### config.mk
export PLATFORM = ihp-sg13g2
export DESIGN_NAME = alu_cmd_dispatcher
export DESIGN_NICKNAME = d
export VERILOG_FILES = /design/src/rtl/alu_pkg.sv /design/src/rtl/alu_cmd_fifo.sv /design/src/rtl/alu_cmd_dispatcher.sv
export SDC_FILE = /design/constraint.sdc
export NUM_CORES = 1
export LEC_CHECK = 0
export BUFFER_PORTS_ARGS = -buffer_cell sg13g2_buf_2
export CORE_UTILIZATION = 45
export DETAILED_ROUTE_END_ITERATION = 12
export GPL_ROUTABILITY_DRIVEN = 1
export PLACE_DENSITY = 0.67
export SLEW_MARGIN = 5
export SYNTH_ARGS = -nofsm -noshare
export SYNTH_HDL_FRONTEND = slang
export SYNTH_HIERARCHICAL = 1
export SYNTH_SLANG_ARGS = --single-unit
### constraint.sdc
create_clock -name clk -period 3.45 [get_ports clk]
set_input_delay 0.345 -clock clk [delete_from_list [all_inputs] [get_ports clk]]
set_output_delay 0.345 -clock clk [all_outputs]
set_load 0.01 [all_outputs]
### src/rtl/alu_pkg.sv
// Shared encodings for the ALU command path: unit selects, function codes, FSM states.
package alu_pkg;

  localparam int unsigned NUM_UNITS = 4;
  localparam int unsigned FUN_W     = 4;

  typedef enum logic [1:0] {
    ALU_ARITH = 2'b00,
    ALU_LOGIC = 2'b01,
    ALU_CMP   = 2'b10,
    ALU_SHIFT = 2'b11
  } alu_unit_e;

  localparam logic [1:0] SHIFT_SHR = 2'b00;
  localparam logic [1:0] SHIFT_SHL = 2'b01;

  localparam logic [FUN_W-1:0] FUN_RSV0 = 4'b1110;
  localparam logic [FUN_W-1:0] FUN_RSV1 = 4'b1111;

  typedef enum logic [1:0] {
    ST_IDLE  = 2'b00,
    ST_ISSUE = 2'b01,
    ST_WAIT  = 2'b10,
    ST_DONE  = 2'b11
  } state_e;

  function automatic logic is_reserved(input logic [FUN_W-1:0] fun);
    return (fun == FUN_RSV0) || (fun == FUN_RSV1);
  endfunction

  function automatic logic [NUM_UNITS-1:0] unit_onehot(input alu_unit_e unit);
    return NUM_UNITS'(1) << unit;
  endfunction

endpackage

### src/rtl/alu_cmd_fifo.sv
// Command FIFO: flop array with wrap-bit read/write pointers.
module alu_cmd_fifo #(
  parameter int unsigned WIDTH = 36,
  parameter int unsigned DEPTH = 4
) (
  input  logic             clk,
  input  logic             rst,
  input  logic             push,
  input  logic [WIDTH-1:0] din,
  input  logic             pop,
  output logic [WIDTH-1:0] dout,
  output logic             full,
  output logic             empty
);

  localparam int unsigned AW = $clog2(DEPTH);

  logic [AW:0]      wr_ptr_q, wr_ptr_d;
  logic [AW:0]      rd_ptr_q, rd_ptr_d;
  logic [WIDTH-1:0] mem_q [DEPTH];
  logic [WIDTH-1:0] mem_d [DEPTH];
  logic             do_push;
  logic             do_pop;

  assign full    = (wr_ptr_q[AW] != rd_ptr_q[AW]) && (wr_ptr_q[AW-1:0] == rd_ptr_q[AW-1:0]);
  assign empty   = (wr_ptr_q == rd_ptr_q);
  assign do_push = push & ~full;
  assign do_pop  = pop & ~empty;
  assign dout    = mem_q[rd_ptr_q[AW-1:0]];

  always_comb begin
    mem_d    = mem_q;
    wr_ptr_d = wr_ptr_q;
    rd_ptr_d = rd_ptr_q;
    if (do_push) begin
      mem_d[wr_ptr_q[AW-1:0]] = din;
      wr_ptr_d                = wr_ptr_q + (AW+1)'(1);
    end
    if (do_pop) begin
      rd_ptr_d = rd_ptr_q + (AW+1)'(1);
    end
  end

  always_ff @(posedge clk or posedge rst) begin
    if (rst) begin
      wr_ptr_q <= '0;
      rd_ptr_q <= '0;
      for (int i = 0; i < int'(DEPTH); i++) mem_q[i] <= '0;
    end else begin
      wr_ptr_q <= wr_ptr_d;
      rd_ptr_q <= rd_ptr_d;
      mem_q    <= mem_d;
    end
  end

endmodule

### src/rtl/alu_cmd_dispatcher.sv
// Buffers ALU commands, issues each to one execution unit for a single cycle,
// and returns the unit's result (or an error) through a valid/ready port.
module alu_cmd_dispatcher
  import alu_pkg::*;
#(
  parameter int unsigned DATA_WIDTH = 16,
  parameter int unsigned FIFO_DEPTH = 4,
  parameter int unsigned TIMEOUT    = 8
) (
  input  logic                              clk,
  input  logic                              rst,
  input  logic                              cmd_valid,
  output logic                              cmd_ready,
  input  logic [FUN_W-1:0]                  cmd_fun,
  input  logic [DATA_WIDTH-1:0]             cmd_a,
  input  logic [DATA_WIDTH-1:0]             cmd_b,
  output logic [DATA_WIDTH-1:0]             unit_in1,
  output logic [DATA_WIDTH-1:0]             unit_in2,
  output logic [1:0]                        unit_fun,
  output logic [NUM_UNITS-1:0]              unit_en,
  input  logic [NUM_UNITS*DATA_WIDTH-1:0]   unit_out,
  input  logic [NUM_UNITS-1:0]              unit_flag,
  output logic                              res_valid,
  input  logic                              res_ready,
  output logic [DATA_WIDTH-1:0]             res_data,
  output logic                              res_err
);

  localparam int unsigned FW    = 2*DATA_WIDTH + FUN_W;
  localparam int unsigned CNT_W = $clog2(TIMEOUT) + 1;

  logic [FW-1:0]         head;
  logic                  fifo_full;
  logic                  fifo_empty;
  logic                  pop;
  logic                  take;
  logic [FUN_W-1:0]      head_fun;
  logic [DATA_WIDTH-1:0] head_a;
  logic [DATA_WIDTH-1:0] head_b;
  logic [DATA_WIDTH-1:0] sel_out;

  state_e                state_q, state_d;
  alu_unit_e             sel_q, sel_d;
  logic [CNT_W-1:0]      cnt_q, cnt_d;
  logic [NUM_UNITS-1:0]  unit_en_q, unit_en_d;
  logic [1:0]            unit_fun_q, unit_fun_d;
  logic [DATA_WIDTH-1:0] in1_q, in1_d;
  logic [DATA_WIDTH-1:0] in2_q, in2_d;
  logic                  res_valid_q, res_valid_d;
  logic [DATA_WIDTH-1:0] res_data_q, res_data_d;
  logic                  res_err_q, res_err_d;

  alu_cmd_fifo #(
    .WIDTH (FW),
    .DEPTH (FIFO_DEPTH)
  ) u_fifo (
    .clk   (clk),
    .rst   (rst),
    .push  (cmd_valid & cmd_ready),
    .din   ({cmd_fun, cmd_a, cmd_b}),
    .pop   (pop),
    .dout  (head),
    .full  (fifo_full),
    .empty (fifo_empty)
  );

  assign cmd_ready                 = ~fifo_full;
  assign {head_fun, head_a, head_b} = head;
  assign sel_out                   = unit_out[32'(sel_q)*DATA_WIDTH +: DATA_WIDTH];

  assign unit_en   = unit_en_q;
  assign unit_fun  = unit_fun_q;
  assign unit_in1  = in1_q;
  assign unit_in2  = in2_q;
  assign res_valid = res_valid_q;
  assign res_data  = res_data_q;
  assign res_err   = res_err_q;

  // Next-state and output decode; 'take' pops the FIFO head from IDLE or right after a DONE handshake.
  always_comb begin
    state_d     = state_q;
    sel_d       = sel_q;
    cnt_d       = cnt_q;
    unit_en_d   = '0;
    unit_fun_d  = unit_fun_q;
    in1_d       = in1_q;
    in2_d       = in2_q;
    res_valid_d = res_valid_q;
    res_data_d  = res_data_q;
    res_err_d   = res_err_q;
    pop         = 1'b0;
    take        = 1'b0;

    case (state_q)
      ST_IDLE: take = ~fifo_empty;
      ST_ISSUE: begin
        state_d = ST_WAIT;
        cnt_d   = '0;
      end
      ST_WAIT: begin
        if (unit_flag[sel_q]) begin
          res_data_d  = sel_out;
          res_err_d   = 1'b0;
          res_valid_d = 1'b1;
          state_d     = ST_DONE;
        end else if (cnt_q == CNT_W'(TIMEOUT - 1)) begin
          res_data_d  = '0;
          res_err_d   = 1'b1;
          res_valid_d = 1'b1;
          state_d     = ST_DONE;
        end else begin
          cnt_d = cnt_q + CNT_W'(1);
        end
      end
      ST_DONE: begin
        if (res_ready) begin
          res_valid_d = 1'b0;
          state_d     = ST_IDLE;
          take        = ~fifo_empty;
        end
      end
      default: state_d = ST_IDLE;
    endcase

    if (take) begin
      pop        = 1'b1;
      in1_d      = head_a;
      in2_d      = head_b;
      unit_fun_d = head_fun[1:0];
      sel_d      = alu_unit_e'(head_fun[3:2]);
      if (is_reserved(head_fun)) begin
        res_data_d  = '0;
        res_err_d   = 1'b1;
        res_valid_d = 1'b1;
        state_d     = ST_DONE;
      end else begin
        unit_en_d = unit_onehot(alu_unit_e'(head_fun[3:2]));
        state_d   = ST_ISSUE;
      end
    end
  end

  always_ff @(posedge clk or posedge rst) begin
    if (rst) begin
      state_q     <= ST_IDLE;
      sel_q       <= ALU_ARITH;
      cnt_q       <= '0;
      unit_en_q   <= '0;
      unit_fun_q  <= '0;
      in1_q       <= '0;
      in2_q       <= '0;
      res_valid_q <= 1'b0;
      res_data_q  <= '0;
      res_err_q   <= 1'b0;
    end else begin
      state_q     <= state_d;
      sel_q       <= sel_d;
      cnt_q       <= cnt_d;
      unit_en_q   <= unit_en_d;
      unit_fun_q  <= unit_fun_d;
      in1_q       <= in1_d;
      in2_q       <= in2_d;
      res_valid_q <= res_valid_d;
      res_data_q  <= res_data_d;
      res_err_q   <= res_err_d;
    end
  end

endmodule
==> run_results.csv, run 1 <==
group,metric,value,unit
timing,worst_slack,1.26,ns
drt,ant_nets,0,
yosys,synth_top_area_share,57.1,%
place,io_buffers,164,
timing,skew,0.00917,ns
timing,maxSlewHeadroom,83.1,%
final_layout,synthToLayoutAreaGrowth,13.1,%
drt,drc,0,
clocking,cts_buffer_depth,3,
power,leakagePower,1390,nW
job,maxCapViolations,0,
timing,drv_fanout,0,
final_layout,antennaDiodeCount,0,
place,place_congestion,0.491,
status,status,"finished, final reports clean",
yosys,synth_fp_nets,743,
final_layout,final_common_cell,"dfrbpq_1",
setup_path,critPathKind,"reg -> reg",
place,dpl_worst_slack,1.27,ns
power,power.total,0.0108,W
setup_path,worstPathArrival,2.37,ns
clocking,cts_post_setup_buffers_inserted,0,
drt,via_count,5896,
yosys,synth_cells,635,
yosys,synth.area.top_cells,"dfrbpq_1, mux2_1, mux4_1, buf_16, buf_8",
clocking,hold_buffers,0,
final_layout,mostFrequentLayoutCells,"dfrbpq_1, mux2_1, buf_2",
global_route,grt_max_degree,9,
timing,hold_ws,0.263,ns
floorplanning,pin_count,165,
drt,dr.pass1.iters,4,
floorplanning,fp.dieW,237,um
timing,tightest_slew,0.424,ns
floorplanning,rows,53,
timing,rsz0062_at_grt,"no",
setup_path,end_kind,"register",
yosys,synth_seq_area_share,57.1,%
floorplanning,coreArea,40400,um2
global_route,grt_overflow,0,
global_route,grt_pass1_wl,49700,um
floorplanning,initial_core_util,45.5,%
timing,fin_crit_sh,63.4,%
final_layout,fin_util,51.5,%
drt,wl,32700,um
yosys,synth_area_per_cell,28.9,um2
power,p_per_area,520,nW/um2
drt,post_drt_wl_per_cell,37.7,um
drt,route.metal4.wl,277,um
timing,setup_tns,0,ns
clocking,h-tree-depth,2,
drt,drt_iter0_drc,212,
global_route,grtUsageTotal,7.55,%
global_route,grt_pass1_vias,6669,
timing,layout_min_cycle_time,2.19,ns
power,vdd_drop_max,4870,uV
clocking,cts.clk_slew.worst_paths,0.03,ns
floorplanning,die_h,237,um
floorplanning,num_tap_cells,0,
timing,slew_violations,0,
clocking,insertion_delay,0.30,ns
clocking,cts_tree,"built",
yosys,yosys_warnings,4,
final_layout,fin_nets,976,
timing,setup_viol,0,
yosys,synth_cell_type_count,33,
timing,hold_viol,0,
floorplanning,die_area,56200,um2
clocking,clkSinkCount,214,
drt,dr.max_layer_used,"Metal4",
setup_path,cp_max_fo,8,
setup_path,critPathRequiredTime,3.63,ns
drt,drt-metal2-wl,17500,um
final_layout,fillers,2082,
yosys,synth_ff_type,"dfrbpq_1",
drt,wl_metal3,14900,um
yosys,yosysTopAreaCell,"dfrbpq_1",
timing,fmax,0.457,GHz
hold_path,hold_path.class,"in -> reg",
yosys,synth_seq_cells,214,
clocking,cts-buffers-inserted,32,
place,dp_hpwl,25100,um
clocking,cts_resized,0,
clocking,cts_root_buf,"buf_8",
final_layout,drive_gt1_share,24.7,%
yosys,netlist_area,18400,um2
setup_path,cp-start-kind,"register",
global_route,antenna_found_initial,0,
drt,via_per_inst,6.79,
==> Yosys cell counts, drive strengths merged (4+ instances only) <==
cell type and count:
xnor2 7, nor2b 11, nand2 10, nand3 12, inv 24, and2 7, a221oi 15, a21oi 9
o21ai 8, nand2b 4, dfrbpq 214, buf 46, mux4 53, mux2 196
==> cell families (layout without fill, tap and decap cells) <==
kind of cell / after synthesis / count (layout) / share of synthesized area, %
compound gates: 35 / 35 / 2.33
mux: 249 / 249 / 30.4
flops: 214 / 214 / 57.1
simple gates: 59 / 59 / 3.08
xor+xnor: 8 / 8 / 0.632
buf+inv: 70 / 303 / 6.50
==> through the flow <==
step / cells / instance area, um2
2_1_floorplan: 635 / 18400
3_3_place_gp: 834 / 19400
3_5_place_dp: 834 / 19400
4_1_cts: 868 / 20800
5_1_grt: 868 / 20800
6_report: 868 / 20800
==> worst max-delay path, cell delays in order, from the launching register on <==
cell      delay (ns)
dfrbpq_1        0.24
xor2_1          0.22
nand3_1         0.13
inv_1           0.06
nor2b_1         0.18
nand3_1         0.24
a21oi_2         0.21
buf_1           0.27
buf_1           0.28
mux2_1          0.21
==> sequential cells by signal, indices dropped and copies added, names as in the netlist <==
signal / count
cnt_q: 4
res_data: 16
res_err: 1
res_valid: 1
sel_q: 2
state_q: 2
u_fifo/mem_q: 144
u_fifo/rd_ptr_q: 3
u_fifo/wr_ptr_q: 3
unit_en: 4
unit_fun: 2
unit_in1: 16
unit_in2: 16
==> where the power goes <==
part / switching, W / internal [W] / total, W
logic: 0.00129 / 0.00200 / 0.00329
registers: 0.000447 / 0.00510 / 0.00555
clock network: 0.000691 / 0.00128 / 0.00197
==> per-layer routing <==
metal	GRT usage (%)	vias up
Metal5	0	-
Metal1	-	3044
Metal4	0.00775	0
Metal3	12.3	60
Metal2	18.5	2792
==> cell type report <==
class                           instances  area (um2)  share of cell area, %
Sequential cell                       214       10500                   50.4
Timing Repair Buffer                  245        2080                   10.0
Inverter                               24         131                  0.629
Clock buffer                           33        1390                   6.68
Multi-Input combinational cell        351        6700                   32.2
Clock inverter                          1        7.26                 0.0349
==> final timing paths <==
check                      slack, ns  depth (start not counted)               start                 to
setup / recovery                1.26                          9  u_fifo/rd_ptr_q[2]    u_fifo/mem_q[9]
hold / removal                  0.26                          2            cmd_a[9]   u_fifo/mem_q[61]
setup reg to reg                1.26                          9  u_fifo/rd_ptr_q[2]    u_fifo/mem_q[9]
hold reg to reg                 0.30                          1            cnt_q[2]           cnt_q[3]
max in group asynchronous       2.17                          6                 rst   u_fifo/mem_q[98]
min in group asynchronous       0.44                          3                 rst  u_fifo/mem_q[129]
(Power assumes the default switching activity.)
==> run 2, diff against run 1 <==
Clock period 3.45 ns to 2.2 ns, I/O delays scaled along.
==> run 2 against run 1 <==
Cell area up 0.99%. Combinational power up 59%. Utilization up 0.51 points. Worst setup slack worse by 1.0 ns. Critical path type unchanged. Largest cell class unchanged.
==> run_results.csv, run 2 (synthesis results as in run 1) <==
group,metric,value,unit
timing,fin_crit_sh,88.2,%
floorplanning,rows,53,
timing,hold_viol,0,
drt,via_count,6081,
setup_path,critPathSlowestCell,"buf_1",
power,vdd_drop_max,16800,uV
global_route,grtUsageTotal,7.67,%
timing,setup_tns,0,ns
floorplanning,die_h,237,um
place,io_buffers,164,
global_route,antenna_found_initial,0,
power,power_frac_seq,51.1,%
floorplanning,initial_core_util,45.5,%
clocking,hold_buffers,0,
setup_path,path_delay_family,"simple AND/OR/NAND/NOR gates",
final_layout,antennaDiodeCount,0,
final_layout,register_area,10500,um2
final_layout,fillers,2057,
drt,ant_nets,0,
final_layout,largest_register_ffs,144,
place,dp.cells,845,
floorplanning,die_area,56200,um2
clocking,cts_buffer_depth,3,
final_layout,final_common_cell,"dfrbpq_1",
setup_path,critPathRequiredTime,2.38,ns
clocking,h-tree-depth,2,
hold_path,min_from,"cmd_fun[3]",
floorplanning,pin_count,165,
global_route,grt_overflow,0,
drt,dr.pass1.iters,4,
setup_path,critPathKind,"reg -> reg",
power,power.share.clock,18.2,%
floorplanning,fp.dieW,237,um
clocking,cts-buffers-inserted,32,
setup_path,worstPathArrival,2.12,ns
drt,drt_iter0_drc,231,
final_layout,fin_nets,987,
drt,wl_metal3,15300,um
floorplanning,coreArea,40400,um2
clocking,insertion_delay,0.30,ns
timing,rsz0062_at_grt,"no",
hold_path,whs_path_depth,3,
final_layout,final_cells,879,
hold_path,hold_path.class,"in -> reg",
drt,via_per_inst,6.92,
timing,tightest_slew,0.428,ns
setup_path,path_common_cell,"nand3_1",
setup_path,end_kind,"register",
drt,drc,0,
final_layout,top_register,"u_fifo/mem_q",
drt,drt-metal2-wl,17700,um
drt,post_drt_wl_per_cell,38.0,um
setup_path,path_buf_inv,2,
clocking,cts_tree,"built",
timing,slew_violations,0,
timing,skew,0.0109,ns
power,sw_frac_of_total,22.3,%
clocking,cts_resized,0,
final_layout,multi_input_area,6700,um2
power,internal_power,0.0132,W
final_layout,drive_gt1_share,26.6,%
power,p_per_area,812,nW/um2
power,power.switching,0.00381,W
drt,route.metal4.wl,336,um
setup_path,timing.rr.start,"u_fifo/rd_ptr_q[2]",
final_layout,mostFrequentLayoutCells,"dfrbpq_1, mux2_1, buf_2",
timing,drv_fanout,0,
clocking,cts.clk_slew.worst_paths,0.03,ns
setup_path,crit_chain,"xor2_1 > nand3_1 > inv_1 > nor2b_1 > nand3_1 > a21oi_2 > buf_1 > mux2_1",
power,leakagePower,1390,nW
place,place_congestion,0.490,
power,p_comb_share,30.7,%
global_route,grt_max_degree,9,
global_route,grt_pass1_wl,50200,um
drt,wl,33400,um
setup_path,slowest_delay,0.29,ns
setup_path,r2r_cells,8,
floorplanning,num_tap_cells,0,
clocking,clkSinkCount,214,
final_layout,synthToLayoutAreaGrowth,14.2,%
place,dp_hpwl,25800,um
timing,fmax,0.515,GHz
global_route,grt_pass1_vias,6762,
clocking,cts_root_buf,"buf_8",
setup_path,cp-start-kind,"register",
job,maxCapViolations,0,
clocking,cts_post_setup_buffers_inserted,0,
hold_path,hold_end,"u_fifo/mem_q[35]",
setup_path,r2r_setup_slack,0.26,ns
timing,maxSlewHeadroom,82.9,%
timing,setup_viol,0,
timing,layout_min_cycle_time,1.94,ns
setup_path,worstSetupPathDepth,8,
setup_path,cp_max_fo,8,
setup_path,r2r-end,"u_fifo/mem_q[2]",
status,status,"finished, final reports clean",
[run 2: layout make-up]
cell class              count  share of cell area [%]
repair buffers            256                    10.9
multi-input cells         351                    31.9
clock inverters             1                  0.0346
clock buffers              33                    6.61
flip-flops and latches    214                    49.9
inverters                  24                   0.631
[run 2: worst register-to-register path, stage delays in order, from the launching register on]
cell and delay, ns:
dfrbpq_1 0.24, xor2_1 0.22, nand3_1 0.12, inv_1 0.06, nor2b_1 0.19, nand3_1 0.26
a21oi_2 0.21, buf_1 0.29, mux2_1 0.23
[run 2: worst max-delay path by stage]
stage | start | end | slack, ns
4_1_cts | u_fifo/rd_ptr_q[0] | unit_in1[3] | 0.29
3_5_place_dp | u_fifo/rd_ptr_q[0] | unit_in1[5] | 0.30
3_3_place_gp | u_fifo/rd_ptr_q[0] | unit_in1[13] | 0.30
6_report | u_fifo/rd_ptr_q[2] | u_fifo/mem_q[2] | 0.26
2_1_floorplan | rst | u_fifo/mem_q[0] | 0.47
5_1_grt | u_fifo/rd_ptr_q[2] | u_fifo/mem_q[2] | 0.11
[run 2: through the flow]
stage,power [W],area (um2),util (%),hold slack [ns],setup WS [ns]
after detailed placement,0.0140,19600,48.5,0.288,0.305
after global routing,0.0178,21000,52.0,0.102,0.111
after floorplan,0.0130,18400,-,0.267,0.468
final,0.0170,21000,52.0,0.129,0.259
after CTS,0.0172,21000,52.0,0.112,0.289
after global placement,0.0139,19600,48.5,0.281,0.304
[run 2: power by group through the flow]
stage	logic, W	clock network, W	registers [W]
floorplan	0.00439	0	0.00859
global placement	0.00517	0	0.00869
detailed placement	0.00527	0	0.00877
CTS	0.00530	0.00313	0.00873
global route	0.00564	0.00326	0.00887
finish	0.00523	0.00311	0.00871
[run 2: routing by layer]
metal / vias up / global-route usage (%) / part of all wire (%)
Metal5: - / 0 / 0.078
Metal4: 7 / 0 / 1.0
Metal3: 81 / 12.6 / 46
Metal2: 2924 / 18.6 / 53
Metal1: 3069 / - / -
==> run 3, diff against run 2 <==
Clock period 2.2 ns to 1.8 ns, I/O delays scaled along.
==> run 3 against run 2 <==
Sequential cell count is the same. Cell count grew 1.6%. Routed wire length grew 0.18%. First-iteration DRC count grew 31%. Highest routed layer is now Metal4.
==> run_results.csv, run 3 (synthesis results as in run 1) <==
group,metric,value,unit
timing,setup_viol,0,
clocking,h-tree-depth,2,
final_layout,antennaDiodeCount,0,
final_layout,fin_util,52.2,%
global_route,grt_pass1_wl,50700,um
drt,drt_iter0_drc,303,
place,dpl_worst_slack,0.108,ns
timing,hold_viol,0,
timing,slew_violations,0,
timing,hold_ws,0.0952,ns
timing,rsz0062_at_grt,"no",
clocking,cts-buffers-inserted,32,
global_route,grtUsageTotal,7.73,%
setup_path,slowest_delay,0.25,ns
timing,tightest_slew,0.434,ns
setup_path,crit_chain,"xnor2_1 > nand3_1 > inv_1 > nor2b_2 > nand3b_1 > a21oi_2 > buf_8 > buf_2 > mux2_2",
place,place_congestion,0.487,
final_layout,fillers,2089,
setup_path,cp_max_fo,7,
setup_path,critPathRequiredTime,1.98,ns
final_layout,fin_nets,1001,
power,power.switching,0.00466,W
global_route,grt_overflow,0,
drt,via_per_inst,6.73,
clocking,clkSinkCount,214,
floorplanning,initial_core_util,45.5,%
final_layout,mostFrequentLayoutCells,"dfrbpq_1, mux2_1, buf_2",
floorplanning,fp.dieW,237,um
drt,drc,0,
place,postPlaceCellArea,19600,um2
clocking,cts.clk_slew.worst_paths,0.03,ns
timing,layout_min_cycle_time,1.63,ns
drt,via_count,6006,
power,power_frac_seq,51.0,%
final_layout,multi_input_area,6700,um2
place,dp_hpwl,25800,um
drt,dr.pass1.iters,4,
drt,wl,33400,um
floorplanning,pin_count,165,
setup_path,critPathKind,"reg -> reg",
final_layout,synthToLayoutAreaGrowth,14.6,%
final_layout,design_area,21100,um2
global_route,antenna_found_initial,0,
final_layout,drive_gt1_share,26.1,%
setup_path,critPathSlowestCell,"dfrbpq_1",
floorplanning,die_h,237,um
place,io_buffers,164,
setup_path,cp-start-kind,"register",
clocking,insertion_delay,0.30,ns
global_route,grt_max_degree,9,
setup_path,worstPathArrival,1.81,ns
power,power.share.clock,18.2,%
power,sw_frac_of_total,22.4,%
job,maxCapViolations,0,
drt,post_drt_wl_per_cell,37.4,um
final_layout,top_register,"u_fifo/mem_q",
power,p_comb_share,30.8,%
timing,fmax,0.613,GHz
clocking,cts_buffer_depth,3,
drt,ant_nets,0,
setup_path,end_kind,"register",
floorplanning,die_area,56200,um2
final_layout,final_common_cell,"dfrbpq_1",
power,p_per_area,989,nW/um2
timing,drv_fanout,0,
timing,worst_slack,0.169,ns
floorplanning,coreArea,40400,um2
power,vdd_drop_max,15800,uV
timing,fin_crit_sh,90.6,%
timing,setup_tns,0,ns
clocking,cts_root_buf,"buf_8",
power,internal_power,0.0162,W
status,status,"finished, final reports clean",
hold_path,hold_path.class,"in -> reg",
final_layout,largest_register_ffs,144,
final_layout,register_area,10500,um2
global_route,grt_pass1_vias,6792,
clocking,cts_tree,"built",
floorplanning,rows,53,
timing,skew,0.00432,ns
power,leakagePower,1370,nW
floorplanning,num_tap_cells,0,
timing,maxSlewHeadroom,82.7,%
-- run 3: cell count changes in the layout (fill, tap and decap cells not counted), sizes merged --
cell  previous run  this run
buf            289       303
-- run 3: repair_timing --
| item | 4_1_cts | 5_1_grt |
|---|---|---|
| hold buffers | 0 | 0 |
| resized for setup | 0 | 1 |
| endpoints found under the setup margin | 0 | 113 |
| setup buffers | 0 | 6 |
-- run 3: power groups by stage --
stage	clock, W	sequential [W]	combinational [W]
final	0.00379	0.0106	0.00641
after global routing	0.00403	0.0108	0.00696
after CTS	0.00384	0.0107	0.00645
after detailed placement	0	0.0107	0.00642
after global placement	0	0.0106	0.00629
after floorplan	0	0.0105	0.00536
-- run 3: worst paths after layout --
kind,cells past startpoint,slack [ns],to,from
setup / recovery,9,0.17,u_fifo/mem_q[104],u_fifo/rd_ptr_q[1]
hold / removal,2,0.1,u_fifo/mem_q[28],cmd_a[12]
setup reg to reg,9,0.17,u_fifo/mem_q[104],u_fifo/rd_ptr_q[1]
hold reg to reg,2,0.30,u_fifo/mem_q[35],u_fifo/mem_q[35]
max in group asynchronous,5,0.97,u_fifo/mem_q[29],rst
min in group asynchronous,3,0.30,u_fifo/mem_q[54],rst
-- run 3: final cells by class --
class,count,area share [%]
Sequential cell,214,49.8
Clock inverter,1,0.0345
Inverter,24,0.629
Multi-Input combinational cell,351,31.8
Clock buffer,33,6.59
Timing Repair Buffer,270,11.2
-- run 3: worst max-delay path: cells and delay by family (launching register included) --
family	cells	cell delay (ns)
mux	1	0.20
compound gates	1	0.16
buf+inv	3	0.35
xor+xnor	1	0.15
simple gates	3	0.41
flops	1	0.25
-- run 3: through the flow --
step / power (W) / cells
floorplan: 0.0159 / 635
global placement: 0.0169 / 853
detailed placement: 0.0171 / 853
CTS: 0.0209 / 887
global route: 0.0218 / 893
finish: 0.0208 / 893
-- run 3: layer usage --
| metal | up-vias | track usage [%] | routed length [um] |
|---|---|---|---|
| Metal5 | - | 0 | 0 |
| Metal3 | 62 | 12.6 | 15200 |
| Metal4 | 0 | 0 | 332 |
| Metal2 | 2843 | 18.9 | 18000 |
| Metal1 | 3101 | - | - |
